### src/rtl/wb_stage_skid_if.sv
`default_nettype none
// ============================================================================
// Module   : wb_stage_skid_if
// Brief    : Handshake, writeback, forwarding and counter bundle for wb_stage_skid.
// Revision : 1.0 - initial release
// ============================================================================
interface wb_stage_skid_if #(
    parameter int DATA_W  = 16,
    parameter int ADDR_W  = 3,
    parameter int COUNT_W = 16
);
    logic               flush;
    logic               in_valid;
    logic               in_ready;
    logic [DATA_W-1:0]  in_result;
    logic [ADDR_W-1:0]  in_addr;
    logic               in_we;
    logic               wb_valid;
    logic               wb_ready;
    logic               wb_we;
    logic [DATA_W-1:0]  wb_result;
    logic [ADDR_W-1:0]  wb_addr;
    logic [ADDR_W-1:0]  fwd_addr;
    logic               fwd_hit;
    logic [DATA_W-1:0]  fwd_data;
    logic [COUNT_W-1:0] retire_count;

    modport master (
        output flush, in_valid, in_result, in_addr, in_we, wb_ready, fwd_addr,
        input  in_ready, wb_valid, wb_we, wb_result, wb_addr, fwd_hit, fwd_data,
               retire_count
    );

    modport slave (
        input  flush, in_valid, in_result, in_addr, in_we, wb_ready, fwd_addr,
        output in_ready, wb_valid, wb_we, wb_result, wb_addr, fwd_hit, fwd_data,
               retire_count
    );
endinterface
`default_nettype wire

### src/rtl/wb_stage_skid.sv
`default_nettype none
// ============================================================================
// Module   : wb_stage_skid
// Brief    : Writeback stage with 2-entry skid buffer, flush, r0 guard,
//            forwarding lookup and retire counter.
// Revision : 1.0 - initial release
// ============================================================================
module wb_stage_skid #(
    parameter int DATA_W      = 16,
    parameter int ADDR_W      = 3,
    parameter int ZERO_REG_RO = 1,
    parameter int COUNT_W     = 16
) (
    input  wire              clk,
    input  wire              reset,
    wb_stage_skid_if.slave   bus
);
    localparam logic c_ro_zero = (ZERO_REG_RO != 0);

    logic               r_head_v, r_head_we, r_skid_v, r_skid_we;
    logic [DATA_W-1:0]  r_head_data, r_skid_data;
    logic [ADDR_W-1:0]  r_head_addr, r_skid_addr;
    logic [COUNT_W-1:0] r_retire_count;

    logic w_accept, w_fire;
    logic w_head_zero, w_skid_zero;
    logic w_head_match, w_skid_match;

    // in_ready depends on registered state only, breaking the wb_ready path
    assign bus.in_ready = !r_skid_v;
    assign w_accept     = bus.in_valid && !r_skid_v && !bus.flush;
    assign w_fire       = r_head_v && bus.wb_ready && !bus.flush;

    assign w_head_zero  = c_ro_zero && (r_head_addr == '0);
    assign w_skid_zero  = c_ro_zero && (r_skid_addr == '0);

    assign bus.wb_valid     = r_head_v;
    assign bus.wb_result    = r_head_data;
    assign bus.wb_addr      = r_head_addr;
    assign bus.wb_we        = r_head_v && r_head_we && !bus.flush && !w_head_zero;
    assign bus.retire_count = r_retire_count;

    assign w_skid_match = r_skid_v && r_skid_we && (r_skid_addr == bus.fwd_addr) && !w_skid_zero;
    assign w_head_match = r_head_v && r_head_we && (r_head_addr == bus.fwd_addr) && !w_head_zero;

    always_comb begin
        bus.fwd_hit  = w_skid_match || w_head_match;
        bus.fwd_data = '0;
        if (w_skid_match)
            bus.fwd_data = r_skid_data;
        else if (w_head_match)
            bus.fwd_data = r_head_data;
    end

    always_ff @(posedge clk) begin
        if (reset) begin
            r_head_v       <= 1'b0;
            r_head_we      <= 1'b0;
            r_head_data    <= '0;
            r_head_addr    <= '0;
            r_skid_v       <= 1'b0;
            r_skid_we      <= 1'b0;
            r_skid_data    <= '0;
            r_skid_addr    <= '0;
            r_retire_count <= '0;
        end else if (bus.flush) begin
            r_head_v <= 1'b0;
            r_skid_v <= 1'b0;
        end else begin
            if (w_fire)
                r_retire_count <= r_retire_count + COUNT_W'(1);

            if (!r_head_v) begin
                if (w_accept) begin
                    r_head_v    <= 1'b1;
                    r_head_data <= bus.in_result;
                    r_head_addr <= bus.in_addr;
                    r_head_we   <= bus.in_we;
                end
            end else if (w_fire) begin
                if (r_skid_v) begin
                    // skid promotes to head; skid refills from input if accepted
                    r_head_data <= r_skid_data;
                    r_head_addr <= r_skid_addr;
                    r_head_we   <= r_skid_we;
                    r_skid_v    <= w_accept;
                    if (w_accept) begin
                        r_skid_data <= bus.in_result;
                        r_skid_addr <= bus.in_addr;
                        r_skid_we   <= bus.in_we;
                    end
                end else if (w_accept) begin
                    r_head_data <= bus.in_result;
                    r_head_addr <= bus.in_addr;
                    r_head_we   <= bus.in_we;
                end else begin
                    r_head_v <= 1'b0;
                end
            end else if (w_accept) begin
                r_skid_v    <= 1'b1;
                r_skid_data <= bus.in_result;
                r_skid_addr <= bus.in_addr;
                r_skid_we   <= bus.in_we;
            end
        end
    end
endmodule
`default_nettype wire

### src/flat_wrapper.sv
// flat-port wrapper written by rule: the top's interface ports become plain ports
module wb_stage_skid_flat 
#(
    parameter int DATA_W      = 16,
    parameter int ADDR_W      = 3,
    parameter int ZERO_REG_RO = 1,
    parameter int COUNT_W     = 16
)
  (clk, reset, bus_flush, bus_in_valid, bus_in_result, bus_in_addr, bus_in_we, bus_wb_ready, bus_fwd_addr, bus_in_ready, bus_wb_valid, bus_wb_we, bus_wb_result, bus_wb_addr, bus_fwd_hit, bus_fwd_data, bus_retire_count);
  wb_stage_skid_if #(.DATA_W(DATA_W), .ADDR_W(ADDR_W), .COUNT_W(COUNT_W)) bus_i ();
  input  wire clk;
  input  wire reset;
  input wire logic [$bits(bus_i.flush)-1:0] bus_flush;
  input wire logic [$bits(bus_i.in_valid)-1:0] bus_in_valid;
  input wire logic [$bits(bus_i.in_result)-1:0] bus_in_result;
  input wire logic [$bits(bus_i.in_addr)-1:0] bus_in_addr;
  input wire logic [$bits(bus_i.in_we)-1:0] bus_in_we;
  input wire logic [$bits(bus_i.wb_ready)-1:0] bus_wb_ready;
  input wire logic [$bits(bus_i.fwd_addr)-1:0] bus_fwd_addr;
  output wire logic [$bits(bus_i.in_ready)-1:0] bus_in_ready;
  output wire logic [$bits(bus_i.wb_valid)-1:0] bus_wb_valid;
  output wire logic [$bits(bus_i.wb_we)-1:0] bus_wb_we;
  output wire logic [$bits(bus_i.wb_result)-1:0] bus_wb_result;
  output wire logic [$bits(bus_i.wb_addr)-1:0] bus_wb_addr;
  output wire logic [$bits(bus_i.fwd_hit)-1:0] bus_fwd_hit;
  output wire logic [$bits(bus_i.fwd_data)-1:0] bus_fwd_data;
  output wire logic [$bits(bus_i.retire_count)-1:0] bus_retire_count;
  assign bus_i.flush = bus_flush;
  assign bus_i.in_valid = bus_in_valid;
  assign bus_i.in_result = bus_in_result;
  assign bus_i.in_addr = bus_in_addr;
  assign bus_i.in_we = bus_in_we;
  assign bus_i.wb_ready = bus_wb_ready;
  assign bus_i.fwd_addr = bus_fwd_addr;
  assign bus_in_ready = bus_i.in_ready;
  assign bus_wb_valid = bus_i.wb_valid;
  assign bus_wb_we = bus_i.wb_we;
  assign bus_wb_result = bus_i.wb_result;
  assign bus_wb_addr = bus_i.wb_addr;
  assign bus_fwd_hit = bus_i.fwd_hit;
  assign bus_fwd_data = bus_i.fwd_data;
  assign bus_retire_count = bus_i.retire_count;
  wb_stage_skid #(.DATA_W(DATA_W), .ADDR_W(ADDR_W), .ZERO_REG_RO(ZERO_REG_RO), .COUNT_W(COUNT_W)) u_core (.clk(clk), .reset(reset), .bus(bus_i));
endmodule
### config.mk
export PLATFORM = ihp-sg13g2
export DESIGN_NAME = wb_stage_skid_flat
export DESIGN_NICKNAME = d
export VERILOG_FILES = /design/src/rtl/wb_stage_skid_if.sv /design/src/rtl/wb_stage_skid.sv /design/src/flat_wrapper.sv
export SDC_FILE = /design/constraint.sdc
export NUM_CORES = 1
export LEC_CHECK = 0
export BUFFER_PORTS_ARGS = -buffer_cell sg13g2_buf_2
export CAP_MARGIN = 20
export CORE_ASPECT_RATIO = 0.9
export CORE_UTILIZATION = 25
export CTS_BUF_LIST = sg13g2_buf_4 sg13g2_buf_8
export DETAILED_ROUTE_END_ITERATION = 8
export PLACE_DENSITY_LB_ADDON = 0.05
export SLEW_MARGIN = 0
export SYNTH_ARGS = -nofsm -noshare
export SYNTH_HDL_FRONTEND = slang
export SYNTH_SLANG_ARGS = --single-unit
export TNS_END_PERCENT = 30
### constraint.sdc
create_clock -name clk -period 4.1 [get_ports clk]
set_clock_uncertainty 0.15 [all_clocks]
set_input_delay 0.82 -clock clk [delete_from_list [all_inputs] [get_ports clk]]
set_output_delay 0.82 -clock clk [all_outputs]
set_load 0.03 [all_outputs]
### ihp-sg13g2_excerpts/config.mk
# Some lines of ihp-sg13g2/config.mk
# The design's config.mk overrides what is set with ?=.
export DONT_USE_CELLS += \
sg13g2_lgcp_1 \
sg13g2_sighold \
sg13g2_slgcp_1 \
sg13g2_dfrbp_2
export CORE_MARGIN ?= 17.5
export PLACE_DENSITY ?= 0.65
export MIN_ROUTING_LAYER    ?= Metal2
export MAX_ROUTING_LAYER    ?= Metal5
### ihp-sg13g2_excerpts/tech.lef
# Some lines of ihp-sg13g2/lef/sg13g2_tech.lef
LAYER Metal2
  TYPE ROUTING ;
  DIRECTION VERTICAL ;
  PITCH 0.48 ;
  WIDTH 0.20 ;
END Metal2
LAYER Metal3
  TYPE ROUTING ;
  DIRECTION HORIZONTAL ;
  PITCH 0.42 ;
  WIDTH 0.20 ;
END Metal3
LAYER Metal4
  TYPE ROUTING ;
  DIRECTION VERTICAL ;
  PITCH 0.48 ;
  WIDTH 0.20 ;
END Metal4
LAYER Metal5
  TYPE ROUTING ;
  DIRECTION HORIZONTAL ;
  PITCH 0.42 ;
  WIDTH 0.20 ;
END Metal5
# Some lines of ihp-sg13g2/lef/sg13g2_stdcell.lef
SITE CoreSite
  CLASS CORE ;
  SIZE 0.48 BY 3.78 ;
END CoreSite
### ihp-sg13g2_excerpts/setRC.tcl
# Some lines of ihp-sg13g2/setRC.tcl
# Resistance in kohm and capacitance in pF, per um of wire. Final timing uses extracted values instead.
set_layer_rc -layer Metal2 -resistance 2.53519E-03 -capacitance 1.69121E-04
set_layer_rc -layer Metal3 -resistance 1.54329E-03 -capacitance 1.82832E-04
set_layer_rc -layer Metal4 -resistance 6.31424E-04 -capacitance 1.66454E-04
set_layer_rc -layer Metal5 -resistance 6.84051E-04 -capacitance 8.57431E-05
set_wire_rc -signal -resistance 2.07259E-03 -capacitance 1.73072E-04
set_wire_rc -clock -resistance 2.48603E-03 -capacitance 1.44812E-04
### ihp-sg13g2_excerpts/cells.lib
/* Excerpt of the cell library that the flow read, with its values unchanged. Cells: for some kinds
   of gate, the type with the most total area after synthesis of run 1. Some cells of the worst
   setup path after synthesis of run 1 are included. Some of that path's arcs have their delay
   table, in full. Everything else is left out. */
/* ihp-sg13g2/lib/sg13g2_stdcell_typ_1p20V_25C.lib */
library (sg13g2_stdcell_typ_1p20V_25C) {
  delay_model : table_lookup;
  capacitive_load_unit (1,pf);
  leakage_power_unit : "1pW";
  time_unit : "1ns";
  voltage_unit : "1V";
  nom_temperature : 25;
  nom_voltage : 1.2;
  operating_conditions (sg13g2_stdcell_typ_1p20V_25C) {
    process : 1;
    temperature : 25;
    voltage : 1.2;
  }
  lu_table_template (TIMING_DELAY_7x7ds1) {
    variable_1 : input_net_transition;
    variable_2 : total_output_net_capacitance;
  }
  cell (sg13g2_a21oi_1) {
    area : 9.072;
    cell_leakage_power : 114.477;
    pin (Y) {
      direction : "output";
      function : "!((A1*A2)+B1)";
    }
    pin (A1) {
      direction : "input";
      capacitance : 0.00301392;
      rise_capacitance : 0.00298592;
      fall_capacitance : 0.00304192;
    }
    pin (A2) {
      direction : "input";
      capacitance : 0.00304949;
      rise_capacitance : 0.00309582;
      fall_capacitance : 0.00300316;
    }
    pin (B1) {
      direction : "input";
      capacitance : 0.00287829;
      rise_capacitance : 0.0029488;
      fall_capacitance : 0.00280779;
    }
  }
  cell (sg13g2_buf_1) {
    area : 7.2576;
    pin (X) {
      direction : "output";
      function : "A";
      timing () {
        related_pin : "A";
        timing_sense : positive_unate;
        timing_type : combinational;
        cell_rise (TIMING_DELAY_7x7ds1) {
          index_1 ("0.0186, 0.0966, 0.174, 0.3294, 0.6408, 1.263, 2.5074");
          index_2 ("0.001, 0.0234, 0.039, 0.0648, 0.108, 0.18, 0.3");
          values ( \
            "0.0497009, 0.115315, 0.158891, 0.230819, 0.350969, 0.551218, 0.884669", \
            "0.0829743, 0.149228, 0.192875, 0.26469, 0.385024, 0.585176, 0.91895", \
            "0.103788, 0.170779, 0.214343, 0.286279, 0.406452, 0.606907, 0.940268", \
            "0.132908, 0.202704, 0.246186, 0.317797, 0.437829, 0.63809, 0.971759", \
            "0.172056, 0.249008, 0.292117, 0.363637, 0.483223, 0.683356, 1.01661", \
            "0.224761, 0.315172, 0.358203, 0.429152, 0.5489, 0.747993, 1.08054", \
            "0.295565, 0.406667, 0.45348, 0.525325, 0.64542, 0.845755, 1.1786" \
          );
        }
      }
    }
    pin (A) {
      direction : "input";
      capacitance : 0.00226339;
      rise_capacitance : 0.00229273;
      fall_capacitance : 0.00223405;
    }
  }
  cell (sg13g2_dfrbpq_1) {
    area : 48.9888;
    cell_leakage_power : 510.516;
    pin (Q) {
      direction : "output";
      function : "IQ";
    }
    pin (CLK) {
      direction : "input";
      capacitance : 0.00276968;
      rise_capacitance : 0.00296935;
      fall_capacitance : 0.00253673;
    }
    pin (D) {
      direction : "input";
      capacitance : 0.00141962;
      rise_capacitance : 0.00140953;
      fall_capacitance : 0.00142972;
    }
    pin (RESET_B) {
      direction : "input";
      capacitance : 0.00508666;
      rise_capacitance : 0.00509659;
      fall_capacitance : 0.00507838;
    }
    ff (IQ,IQN) {
      clear : "RESET_B'";
      clocked_on : "CLK";
      next_state : "D";
    }
  }
  cell (sg13g2_nand4_1) {
    area : 10.8864;
    pin (Y) {
      direction : "output";
      function : "!(A*B*C*D)";
      timing () {
        related_pin : "D";
        timing_sense : negative_unate;
        timing_type : combinational;
        cell_rise (TIMING_DELAY_7x7ds1) {
          index_1 ("0.0186, 0.0966, 0.174, 0.3294, 0.6408, 1.263, 2.5074");
          index_2 ("0.001, 0.0234, 0.039, 0.0648, 0.108, 0.18, 0.3");
          values ( \
            "0.0341768, 0.100116, 0.144279, 0.215922, 0.335954, 0.535494, 0.867365", \
            "0.0675785, 0.143957, 0.188561, 0.260605, 0.380482, 0.580152, 0.911983", \
            "0.0875561, 0.180406, 0.228904, 0.302921, 0.423152, 0.622513, 0.954425", \
            "0.114669, 0.238489, 0.297781, 0.382214, 0.509177, 0.710683, 1.04267", \
            "0.150398, 0.323961, 0.403129, 0.511877, 0.66282, 0.881918, 1.22168", \
            "0.191884, 0.435827, 0.548341, 0.695211, 0.89544, 1.16492, 1.54821", \
            "0.234669, 0.573732, 0.735272, 0.947858, 1.22359, 1.58963, 2.07837" \
          );
        }
      }
    }
    pin (A) {
      direction : "input";
      capacitance : 0.00287103;
      rise_capacitance : 0.00290247;
      fall_capacitance : 0.00283958;
    }
    pin (B) {
      direction : "input";
      capacitance : 0.00301034;
      rise_capacitance : 0.00310698;
      fall_capacitance : 0.00291369;
    }
    pin (C) {
      direction : "input";
      capacitance : 0.00302907;
      rise_capacitance : 0.00313842;
      fall_capacitance : 0.00291972;
    }
    pin (D) {
      direction : "input";
      capacitance : 0.00299934;
      rise_capacitance : 0.00312127;
      fall_capacitance : 0.00287742;
    }
  }
  cell (sg13g2_o21ai_1) {
    area : 9.072;
    cell_leakage_power : 126.64;
    pin (Y) {
      direction : "output";
      function : "!((A1+A2)*B1)";
    }
    pin (A1) {
      direction : "input";
      capacitance : 0.00337155;
      rise_capacitance : 0.00346418;
      fall_capacitance : 0.00327892;
    }
    pin (A2) {
      direction : "input";
      capacitance : 0.0033406;
      rise_capacitance : 0.00352754;
      fall_capacitance : 0.00315366;
    }
    pin (B1) {
      direction : "input";
      capacitance : 0.00320963;
      rise_capacitance : 0.00329962;
      fall_capacitance : 0.00311964;
    }
  }
}
**Word-level counts from Yosys, hierarchy flattened**

Cells that the tools add are included.

- Output and inout port bits: 55
- Flip-flop bits (word level): 58

- Reductions and logical operators: 25
- Bitwise logic cells: 1
- Mux-type cells: 30
- Equality and inequality tests: 4
- $add $sub $neg: 1

Operators with widths:

| operator | number |
|---|---|
| $mux W16 | 9 |
| $mux W3 | 7 |
| $add A16 B1 Y16 const B | 1 |
| $mux W1 | 14 |
| $logic_and A1 B1 Y1 | 12 |
| $eq A3 B3 Y1 | 2 |
| $logic_not A3 Y1 | 2 |
| $reduce_and A2 Y1 | 3 |
| $logic_not A1 Y1 | 4 |
| $reduce_and A3 Y1 | 1 |
| $ne A2 B1 Y1 const B | 1 |
| $ne A2 B2 Y1 const B | 1 |
| $reduce_bool A2 Y1 | 1 |
| $reduce_or A2 Y1 | 1 |
| $logic_or A1 B1 Y1 | 1 |
| $not A1 Y1 | 1 |

**Longest topological paths before layout**

Gate-level depths: netlist of run 1.

- Word-level depth: 7
- Gate-level depth with buffers: 6
- Mapped depth without buffers: 4

**Worst setup path before layout of run 1**

OpenSTA, ideal clock, no wires.

- Path type: input -> output
- Start point: input bus_fwd_addr[0]
- End point: output bus_fwd_data[10]
- Path slack: 1.495 ns
- Stages on the path: 6
- Arrival time: 1.635 ns
- Required time: 3.130 ns
- Cell sequence: xnor2_1 nand4_1 buf_1 buf_1 o21ai_1 o21ai_1

- Word-level cells in the longest chain between the ends: 5
- Elaborated cells on any way between the ends: 8
- Those cells by class: eq/ne (2); mux (2); reduce/logical (4)

Ends and longest elaborated chain:

| what | line | RTL |
|---|---|---|
| from (decl) | flat_wrapper.sv:19 | `input wire logic [$bits(bus_i.fwd_addr)-1:0] bus_fwd_addr;` |
| $eq A3 B3 Y1 | wb_stage_skid.sv:44 | `assign w_head_match = r_head_v && r_head_we && (r_head_addr == bus.fwd_addr) && !w_head_zero;` |
| $logic_and A1 B1 Y1 (2 in series) | wb_stage_skid.sv:44 |  |
| $mux W16 | wb_stage_skid.sv:51 | `else if (w_head_match)` |
| $mux W16 (*) | wb_stage_skid.sv:49 | `if (w_skid_match)` |
| to (decl) | flat_wrapper.sv:26 | `output wire logic [$bits(bus_i.fwd_data)-1:0] bus_fwd_data;` |

Every way passes the cells marked *; elsewhere a longest branch is shown, timed or not.

**Worst setup path after layout of run 1**

- Start point: input bus_fwd_addr[1]
- End point: output bus_fwd_data[10]

The elaborated chain is that of the path after synthesis.

**The excerpt's cells in the synthesized netlist of run 1**

Instances and area:

| library cell | number | area (um^2) |
|---|---|---|
| dfrbpq_1 | 58 | 2,841.4 |
| o21ai_1 | 74 | 671.3 |
| a21oi_1 | 44 | 399.2 |
| buf_1 | 31 | 225.0 |
| nand4_1 | 5 | 54.4 |
| types not in the excerpt (22) | 208 | 1,870.6 |
| total | 420 | 6,061.9 |

**Slew, load and delay along the worst setup path after synthesis of run 1**

OpenSTA, ideal clock, no wires.

- Path type: input -> output
- Arrival at the input port: 0.8200 ns

Arc by arc:

| library cell | timing arc | transitions | input transition (ns) | load capacitance (pF) | arc delay (ns) | output arrival (ns) |
|---|---|---|---|---|---|---|
| xnor2_1 | B -> Y | fall -> fall | 0.0000 | 0.0053 | 0.0818 | 0.9018 |
| nand4_1 | D -> Y | fall -> rise | 0.0552 | 0.0023 | 0.0539 | 0.9557 |
| buf_1 | A -> X | rise -> rise | 0.0408 | 0.0231 | 0.1240 | 1.0798 |
| buf_1 | A -> X | rise -> rise | 0.1025 | 0.0346 | 0.1823 | 1.2621 |
| o21ai_1 | A1 -> Y | rise -> fall | 0.1493 | 0.0032 | 0.0954 | 1.3574 |
| o21ai_1 | A2 -> Y | fall -> rise | 0.0533 | 0.0300 | 0.2777 | 1.6351 |

- Arrival time: 1.6351 ns
- Required time: 3.1300 ns
- Path slack: 1.4949 ns

==> qor.yml, run 1 <==
first_pass_iters: 4
critPathSlowestCell: "buf_1"
final.fill_count: 1629
crit_path_end: "bus_fwd_data[10]"
finalPower_mw: 1.37
placed_cells: 565
metal3_length_microns: 8270
drive_gt1_frac: 0.170
place_congestion: 0.486
h-tree-depth: 4
path_buf_inv: 4
drv_fanout: 1
die_y_microns: 183
grt_max_degree: 17
stdcell_area_sq_mm: 0.00769
synth_top_cell_by_area: "dfrbpq_1"
clk_latency_ns: 0.23
row_count: 38
first_global_vias: 3481
required_ns: 3.13
antenna_found_initial: 0
synthTopCellsByCount: "o21ai_1 (74), dfrbpq_1 (58), nand2_1 (50)"
finalSetupTns_ns: 0
drc: 0
metal2_usage: 0.128
grt_usage: 0.0603
slowest_delay_ns: 0.24
num_tap_cells: 0
nets: 612
metal4_length_microns: 112
die_area_sq_mm: 0.0364
layout.cells.non_filler: 588
placed_area_sq_mm: 0.00726
route.detailed.wl_per_inst_microns: 27.7
busiest_layer: "Metal2"
tightest_slew_ns: 0.676
worstHoldPathCells: 2
drv_cap: 0
die_w_microns: 199
cp-startpoint: "bus_fwd_addr[1]"
use_metal3: 0.114
io_pins: 83
synth-seq-area-share: 0.469
critical_path_class: "input pin to output pin"
arrival_ns: 1.92
yosys_warnings: 1
routed_wl_microns: 16300
hold_viol: 0
post-synth-top-count-cell: "o21ai_1"
cp_max_fo: 8
p_leak_nw: 1010
synthDistinctLibCells: 27
rrSetupSlack_ns: 2.15
fmax_mhz: 346
cp-end-kind: "output pin"
violations: "max-fanout violations"
crit_family: "buffers and inverters"
avgSynthCellArea_sq_um: 14.4
synth.cell_area_sq_mm: 0.00606
rsz0062_at_grt: "false"
postCtsSetupBuffers: 0
avgViaCountPerCell: 5.55
drt_iter0_markers: 145
initial_core_util: 0.258
clock_path_buffers: 2
synth_top_cell_area_share: 0.469
ys.flop_type: "dfrbpq_1"
power.density_mw_per_mm2: 179
cts_resized: 0
status: "complete, but fails checks"
reg2reg_from: "u_core.bus.wb_valid$_SDFF_PP0_"
setup_viol_count_final: 0
slew_violations: 0
min_path_type: "register to register"
clock-sinks: 58
min_period_over_period: 0.704
dp_hpwl_microns: 12800
metal4_usage: 0
io_buffer_count: 82
rr_worst_depth: 6
period_minus_slack_ns: 2.89
numCtsBuffers: 17
wirelength_metal2_microns: 7910
min_from: "u_core.r_skid_data[12]$_SDFFE_PP0P_"
core_area_sq_mm: 0.0235
path_depth: 7
antenna_cells: 0
path_cells: "buf_2 -> xnor2_1 -> a22oi_1 -> buf_1 -> buf_1 -> o21ai_1 -> buf_2"
ant_nets: 0
maxSlewHeadroom: 0.730
cts_root_buf: "buf_8"
cts_tree: "done"
synth_cells: 420
grt_pass1_wl_microns: 24400
ir_drop_mv: 2.09
synth.area.top_cells: "dfrbpq_1 (47%), o21ai_1 (11%), a21oi_1 (6.6%)"
path_clk_slew_ns: 0.03
synthToLayoutAreaGrowth_pct: 26.9
vias: 3265
critPathLaunchType: "input pin"
worstReg2RegEnd: "u_core.r_skid_data[7]$_SDFFE_PP0P_"
synth-seq-cells: 58
holdBufCountCts: 0
overflow: 0
[report_power, final]
part           switching (mW)  internal, mW  total, mW
clock                   0.179         0.305      0.486
combinational          0.0646        0.0288     0.0934
sequential            0.00972         0.785      0.795
total                   0.254          1.12       1.37
[layer usage]
layer	vias to the layer above	share of wire
Metal4	0	0.0069
Metal5	-	0
Metal1	1739	-
Metal2	1492	0.49
Metal3	34	0.51
[worst min-delay path by stage]
stage,endpoint,slack (ns)
global placement,u_core.r_skid_data[4]$_SDFFE_PP0P_,0.15
global route,u_core.r_skid_data[14]$_SDFFE_PP0P_,0.19
finish,u_core.r_skid_data[12]$_SDFFE_PP0P_,0.16
CTS,u_core.r_skid_data[8]$_SDFFE_PP0P_,0.17
detailed placement,u_core.r_skid_data[14]$_SDFFE_PP0P_,0.16
floorplan,u_core.r_skid_we$_SDFFE_PP0P_,0.14
[registers in the layout, summed over array words and instances (netlist names)]
| register | count |
|---|---|
| u_core.r_skid_we | 1 |
| u_core.bus.wb_result | 16 |
| u_core.bus.retire_count | 16 |
| u_core.r_skid_addr | 3 |
| u_core.bus.wb_addr | 3 |
| u_core.r_skid_v | 1 |
| u_core.bus.wb_valid | 1 |
| u_core.r_skid_data | 16 |
| u_core.r_head_we | 1 |
[layout by cell type, fill, tap and decap left out, drive strengths merged]
cell type and count:
dfrbpq 58, or3 1, nor4 3, a21oi 44, a221oi 1, tiehi 58, xnor2 7, mux2 8
a22oi 1, a21o 1, nand2 50, and4 3, buf 137, nor2b 11, or2 21, nor3 21
and3 1, inv 28, and2 4, o21ai 74, nor2 18, nand3 22, nand2b 6, xor2 5
nand4 5
[worst register-to-register path, stage by stage, from the launching register on]
cell      delay, ns
dfrbpq_1       0.27
nand2b_1       0.15
nor3_1         0.56
buf_1          0.33
buf_1          0.19
nand2_1        0.09
a21oi_1        0.08
[metrics by stage]
stage,hold WS (ns),setup WS [ns],utilization
global route,0.186,1.13,0.327
global placement,0.151,1.27,0.309
floorplan,0.135,1.49,-
detailed placement,0.159,1.22,0.309
finish,0.165,1.21,0.327
CTS,0.168,1.22,0.327
[area by class of cell]
class                      instances  area [sq um]  area share
clock buffer                      17           401      0.0521
clock inverter                     6          32.7     0.00424
inverter                          22           120      0.0156
multi-input combinational        307          2860       0.372
sequential                        58          2840       0.369
tie                               58           421      0.0547
timing repair buffer             120          1020       0.133
[cells by family after synthesis]
family,share of synthesized area
AO/OA/AOI/OAI,0.183
multiplexers,0.0239
other,0.00120
buffers and inverters,0.0584
AND/OR/NAND/NOR,0.236
XOR/XNOR,0.0287
flip-flops,0.469
(Power assumes the default switching activity.)
==> run 2: changes to the inputs <==
==> constraint.sdc (replaced) <==
create_clock -name clk -period 2.9 [get_ports clk]
set_clock_uncertainty 0.15 [all_clocks]
set_input_delay 0.58 -clock clk [delete_from_list [all_inputs] [get_ports clk]]
set_output_delay 0.58 -clock clk [all_outputs]
set_load 0.03 [all_outputs]
==> run 2 against run 1 <==
The flow still finishes with violations (max-fanout violations). First-iteration DRC count grew 11%. Wire length shrank 0.70%. Final cell count grew 0.17%. Global-route usage is essentially flat. Setup slack lost 0.61 ns. Power grew 41%. Utilization is essentially flat. Die area is the same. Worst hold slack gained 0.00076 ns. Clock power grew 41%. Via count shrank 0.80%. Sequential power grew 41%. Largest power group unchanged.
==> qor.yml, run 2 (synthesized netlist as in run 1, its figures left out) <==
status: "complete, but fails checks"
violations: "max-fanout violations"
die_area_sq_mm: 0.0364
route.detailed.wl_per_inst_microns: 27.5
avgViaCountPerCell: 5.50
period_minus_slack_ns: 2.30
routed_wl_microns: 16200
drc: 0
drv_fanout: 1
slew_violations: 0
min_path_type: "register to register"
final.fill_count: 1616
arrival_ns: 1.57
ir_drop_mv: 3.22
p_leak_nw: 1010
critical_path_class: "input pin to output pin"
cts_tree: "done"
holdBufCountCts: 0
grt_pass1_wl_microns: 24000
rr_worst_depth: 6
final_common_cell: "buf_2"
die_w_microns: 199
first_global_vias: 3424
tightest_slew_ns: 0.528
mostFrequentLayoutCells: "buf_2 (82), o21ai_1 (74), dfrbpq_1 (58), tiehi (58), nand2_1 (50)"
setup_viol_count_final: 0
io_buffer_count: 82
hold_viol: 0
cp-startpoint: "bus_fwd_addr[1]"
drt_iter0_markers: 161
io_pins: 83
worstReg2RegEnd: "u_core.bus.wb_result[14]$_SDFFE_PP0P_"
row_count: 38
num_tap_cells: 0
fmax_mhz: 435
dp_hpwl_microns: 12800
critPathLaunchType: "input pin"
core_area_sq_mm: 0.0235
h-tree-depth: 4
overflow: 0
min_period_over_period: 0.793
clk_latency_ns: 0.22
synthToLayoutAreaGrowth_pct: 27.1
die_y_microns: 183
nets: 613
cts_root_buf: "buf_8"
antenna_found_initial: 0
numCtsBuffers: 17
rrSetupSlack_ns: 0.91
grt_max_degree: 17
postCtsSetupBuffers: 0
drive_gt1_frac: 0.170
cp-end-kind: "output pin"
crit_path_end: "bus_fwd_data[3]"
required_ns: 2.17
grt_usage: 0.0599
drv_cap: 0
ant_nets: 0
cts_resized: 0
antenna_cells: 0
power.density_mw_per_mm2: 252
rsz0062_at_grt: "false"
path_clk_slew_ns: 0.03
clock_path_buffers: 2
reg2reg_from: "u_core.bus.wb_valid$_SDFF_PP0_"
finalPower_mw: 1.94
cp_max_fo: 7
clock-sinks: 58
place_congestion: 0.487
finalSetupTns_ns: 0
first_pass_iters: 4
initial_core_util: 0.258
maxSlewHeadroom: 0.789
vias: 3239
run 2: per-layer routing:
metal / global-route usage / routed length, microns / share of wire / up-vias
Metal3: 0.112 / 8170 / 0.51 / 34
Metal1: - / - / - / 1745
Metal2: 0.128 / 7740 / 0.48 / 1458
Metal4: 0 / 259 / 0.016 / 2
Metal5: 0 / 4 / 0.00025 / -
run 2: worst min path at each step:
stage	start	depth (start not counted)	slack, ns	endpoint
finish	u_core.r_skid_data[14]$_SDFFE_PP0P_	2	0.17	u_core.r_skid_data[14]$_SDFFE_PP0P_
global route	u_core.r_skid_data[14]$_SDFFE_PP0P_	2	0.18	u_core.r_skid_data[14]$_SDFFE_PP0P_
CTS	u_core.r_skid_data[14]$_SDFFE_PP0P_	2	0.17	u_core.r_skid_data[14]$_SDFFE_PP0P_
detailed placement	u_core.r_skid_data[14]$_SDFFE_PP0P_	2	0.16	u_core.r_skid_data[14]$_SDFFE_PP0P_
global placement	u_core.r_skid_data[14]$_SDFFE_PP0P_	2	0.15	u_core.r_skid_data[14]$_SDFFE_PP0P_
floorplan	u_core.r_skid_we$_SDFFE_PP0P_	2	0.14	u_core.r_skid_we$_SDFFE_PP0P_
run 2: area by class of cell:
type	count	area [sq um]	share of cell area
flip-flops and latches	58	2840	0.369
clock buffers	17	401	0.0521
tie cells	58	421	0.0547
repair buffers	121	1030	0.133
multi-input cells	307	2860	0.371
inverters	22	120	0.0155
clock inverters	6	32.7	0.00424
run 2: critical path, cell delays in order:
cell     delay [ns]
buf_2          0.08
xnor2_1        0.11
and4_1         0.25
buf_1          0.21
nand3_1        0.12
o21ai_1        0.06
buf_2          0.15
run 2: report_power, final:
part           total, mW  switching, mW  internal, mW
sequential          1.12         0.0135          1.11
clock              0.686          0.254         0.431
combinational      0.133         0.0916        0.0410
run 2: metrics by stage:
step | hold slack, ns | instance area [sq um] | setup slack (ns) | cells | utilization
floorplan | 0.135 | 6480 | 0.775 | 477 | -
CTS | 0.166 | 7700 | 0.618 | 589 | 0.328
global placement | 0.154 | 7270 | 0.666 | 566 | 0.309
finish | 0.166 | 7700 | 0.602 | 589 | 0.328
detailed placement | 0.156 | 7270 | 0.619 | 566 | 0.309
global route | 0.184 | 7700 | 0.534 | 589 | 0.328
==> run 3: changes to the inputs <==
==> constraint.sdc (replaced) <==
create_clock -name clk -period 1.8 [get_ports clk]
set_clock_uncertainty 0.15 [all_clocks]
set_input_delay 0.36 -clock clk [delete_from_list [all_inputs] [get_ports clk]]
set_output_delay 0.36 -clock clk [all_outputs]
set_load 0.03 [all_outputs]
==> run 3 against run 2 <==
The flow still finishes with violations (max-fanout violations). Final cell count is 2.9% higher. Global-route usage rose by 0.051 points. Die area unchanged. Combinational power rose by 81%. Cell area increased by 4.5%. Sequential power increased by 62%. Wire length hardly changed. Utilization grew 1.5 points. Clock power is 59% higher. Sequential cell count unchanged. Register-to-register slack got worse by 0.53 ns. Highest routed layer unchanged.
==> qor.yml, run 3 (synthesized netlist as in run 1, its figures left out) <==
clkPwrFrac: 0.347
drv_cap: 0
first_pass_iters: 4
required_ns: 1.29
numCtsBuffers: 17
avgViaCountPerCell: 5.39
io_buffer_count: 82
fin_util: 0.342
grt_pass1_wl_microns: 24400
first_global_vias: 3484
path_buf_inv: 4
min_from: "bus_in_result[3]"
die_area_sq_mm: 0.0364
mostFrequentLayoutCells: "buf_2 (93), o21ai_1 (74), tiehi (58)"
drt_iter0_markers: 128
min_period_over_period: 0.975
tightest_slew_ns: 0.386
placed_cells: 575
critical_path_class: "input pin to output pin"
ir_drop_mv: 4.00
arrival_ns: 1.24
drc: 0
slowest_delay_ns: 0.16
fmax_mhz: 570
critPathLaunchType: "input pin"
period_minus_slack_ns: 1.75
dp_hpwl_microns: 12900
cts_tree: "done"
placed_area_sq_mm: 0.00745
cp_max_fo: 7
cp-end-kind: "output pin"
routed_wl_microns: 16200
core_area_sq_mm: 0.0235
cp-startpoint: "bus_fwd_addr[1]"
swShare: 0.181
setup_viol_count_final: 0
drive_gt1_frac: 0.224
ant_nets: 0
rsz0062_at_grt: "true"
clock-sinks: 58
combPwrFrac: 0.077
h-tree-depth: 4
clock_path_buffers: 2
num_tap_cells: 0
finalPower_mw: 3.14
io_pins: 83
path_cells: "buf_2 -> xnor2_1 -> nand4_1 -> buf_4 -> buf_2 -> o21ai_1 -> o21ai_1 -> buf_2"
clk_latency_ns: 0.22
reg2reg_from: "u_core.bus.wb_valid$_SDFF_PP0_"
cts_root_buf: "buf_8"
crit_top_cell: "buf_2"
power.switching_mw: 0.570
min_path_type: "input pin to register"
path_clk_slew_ns: 0.03
maxSlewHeadroom: 0.846
p_seq_frac: 0.577
die_y_microns: 183
grt_max_degree: 17
intPower_mw: 2.57
worst_slack_ns: 0.0454
final.fill_count: 1630
vias: 3269
crit_family: "buffers and inverters"
final_common_cell: "buf_2"
layout.cells.non_filler: 606
grt_usage: 0.0604
initial_core_util: 0.258
route.detailed.wl_per_inst_microns: 26.7
power.density_mw_per_mm2: 391
critPathSlowestCell: "nand4_1"
p_leak_nw: 992
nets: 630
antenna_found_initial: 0
slew_violations: 0
overflow: 0
violations: "max-fanout violations"
row_count: 38
status: "complete, but fails checks"
stdcell_area_sq_mm: 0.00805
antenna_cells: 0
dp_slack_ns: -0.0220
die_w_microns: 199
place_congestion: 0.487
synthToLayoutAreaGrowth_pct: 32.7
drv_fanout: 1
hold_viol: 0
-- run 3: cell types whose count changed in the layout (fill, tap and decap cells not counted), sizes merged --
| cell | delta |
|---|---|
| buf | +17 |
-- run 3: worst paths after layout --
path / end / slack (ns) / depth (start not counted)
setup / recovery: bus_fwd_data[6] / 0.05 / 8
hold / removal: u_core.r_skid_data[3]$_SDFFE_PP0P_ / 0.17 / 3
setup reg to reg: u_core.r_skid_data[15]$_SDFFE_PP0P_ / 0.38 / 6
hold reg to reg: u_core.r_skid_data[3]$_SDFFE_PP0P_ / 0.17 / 2
-- run 3: final cells by class --
type | count | area (sq um) | area share
multi-input combinational | 307 | 2880 | 0.359
sequential | 58 | 2850 | 0.354
timing repair buffer | 138 | 1340 | 0.166
tie | 58 | 421 | 0.0523
clock buffer | 17 | 401 | 0.0498
inverter | 22 | 120 | 0.0149
clock inverter | 6 | 32.7 | 0.00406
-- run 3: worst min-delay path: stages --
cell     delay, ns
buf_2         0.06
nand2_1       0.03
a21oi_1       0.05
-- run 3: metrics by stage --
| step | hold slack [ns] | TNS, ns |
|---|---|---|
| 2_1_floorplan | 0.135 | 0 |
| 3_3_place_gp | 0.153 | 0 |
| 3_5_place_dp | 0.160 | -0.0742 |
| 4_1_cts | 0.150 | -0.0130 |
| 5_1_grt | 0.152 | -0.193 |
| 6_report | 0.166 | 0 |
-- run 3: power groups by stage --
stage                     Combinational, mW  Clock (mW)  Sequential, mW
after floorplan                      0.0953           0            1.85
after global placement                0.231           0            1.83
after detailed placement              0.230           0            1.83
after CTS                             0.239        1.12            1.81
after global routing                  0.266        1.19            1.82
final                                 0.241        1.09            1.81
-- run 3: layer usage --
metal	vias to the layer above	GRT usage	routed length (microns)	part of all wire
Metal2	1444	0.128	7900	0.49
Metal4	4	0	162	0.010
Metal3	39	0.114	8100	0.50
Metal5	-	0	8	0.00049
Metal1	1782	-	-	-
-- run 3: timing repair --
action	CTS	global route
endpoints found under the hold margin	0	0
setup buffers	3	5
pin swaps	5	12
hold buffers	0	0
setup endpoints to repair	17	17
gates cloned	0	0
resized for setup	9	15
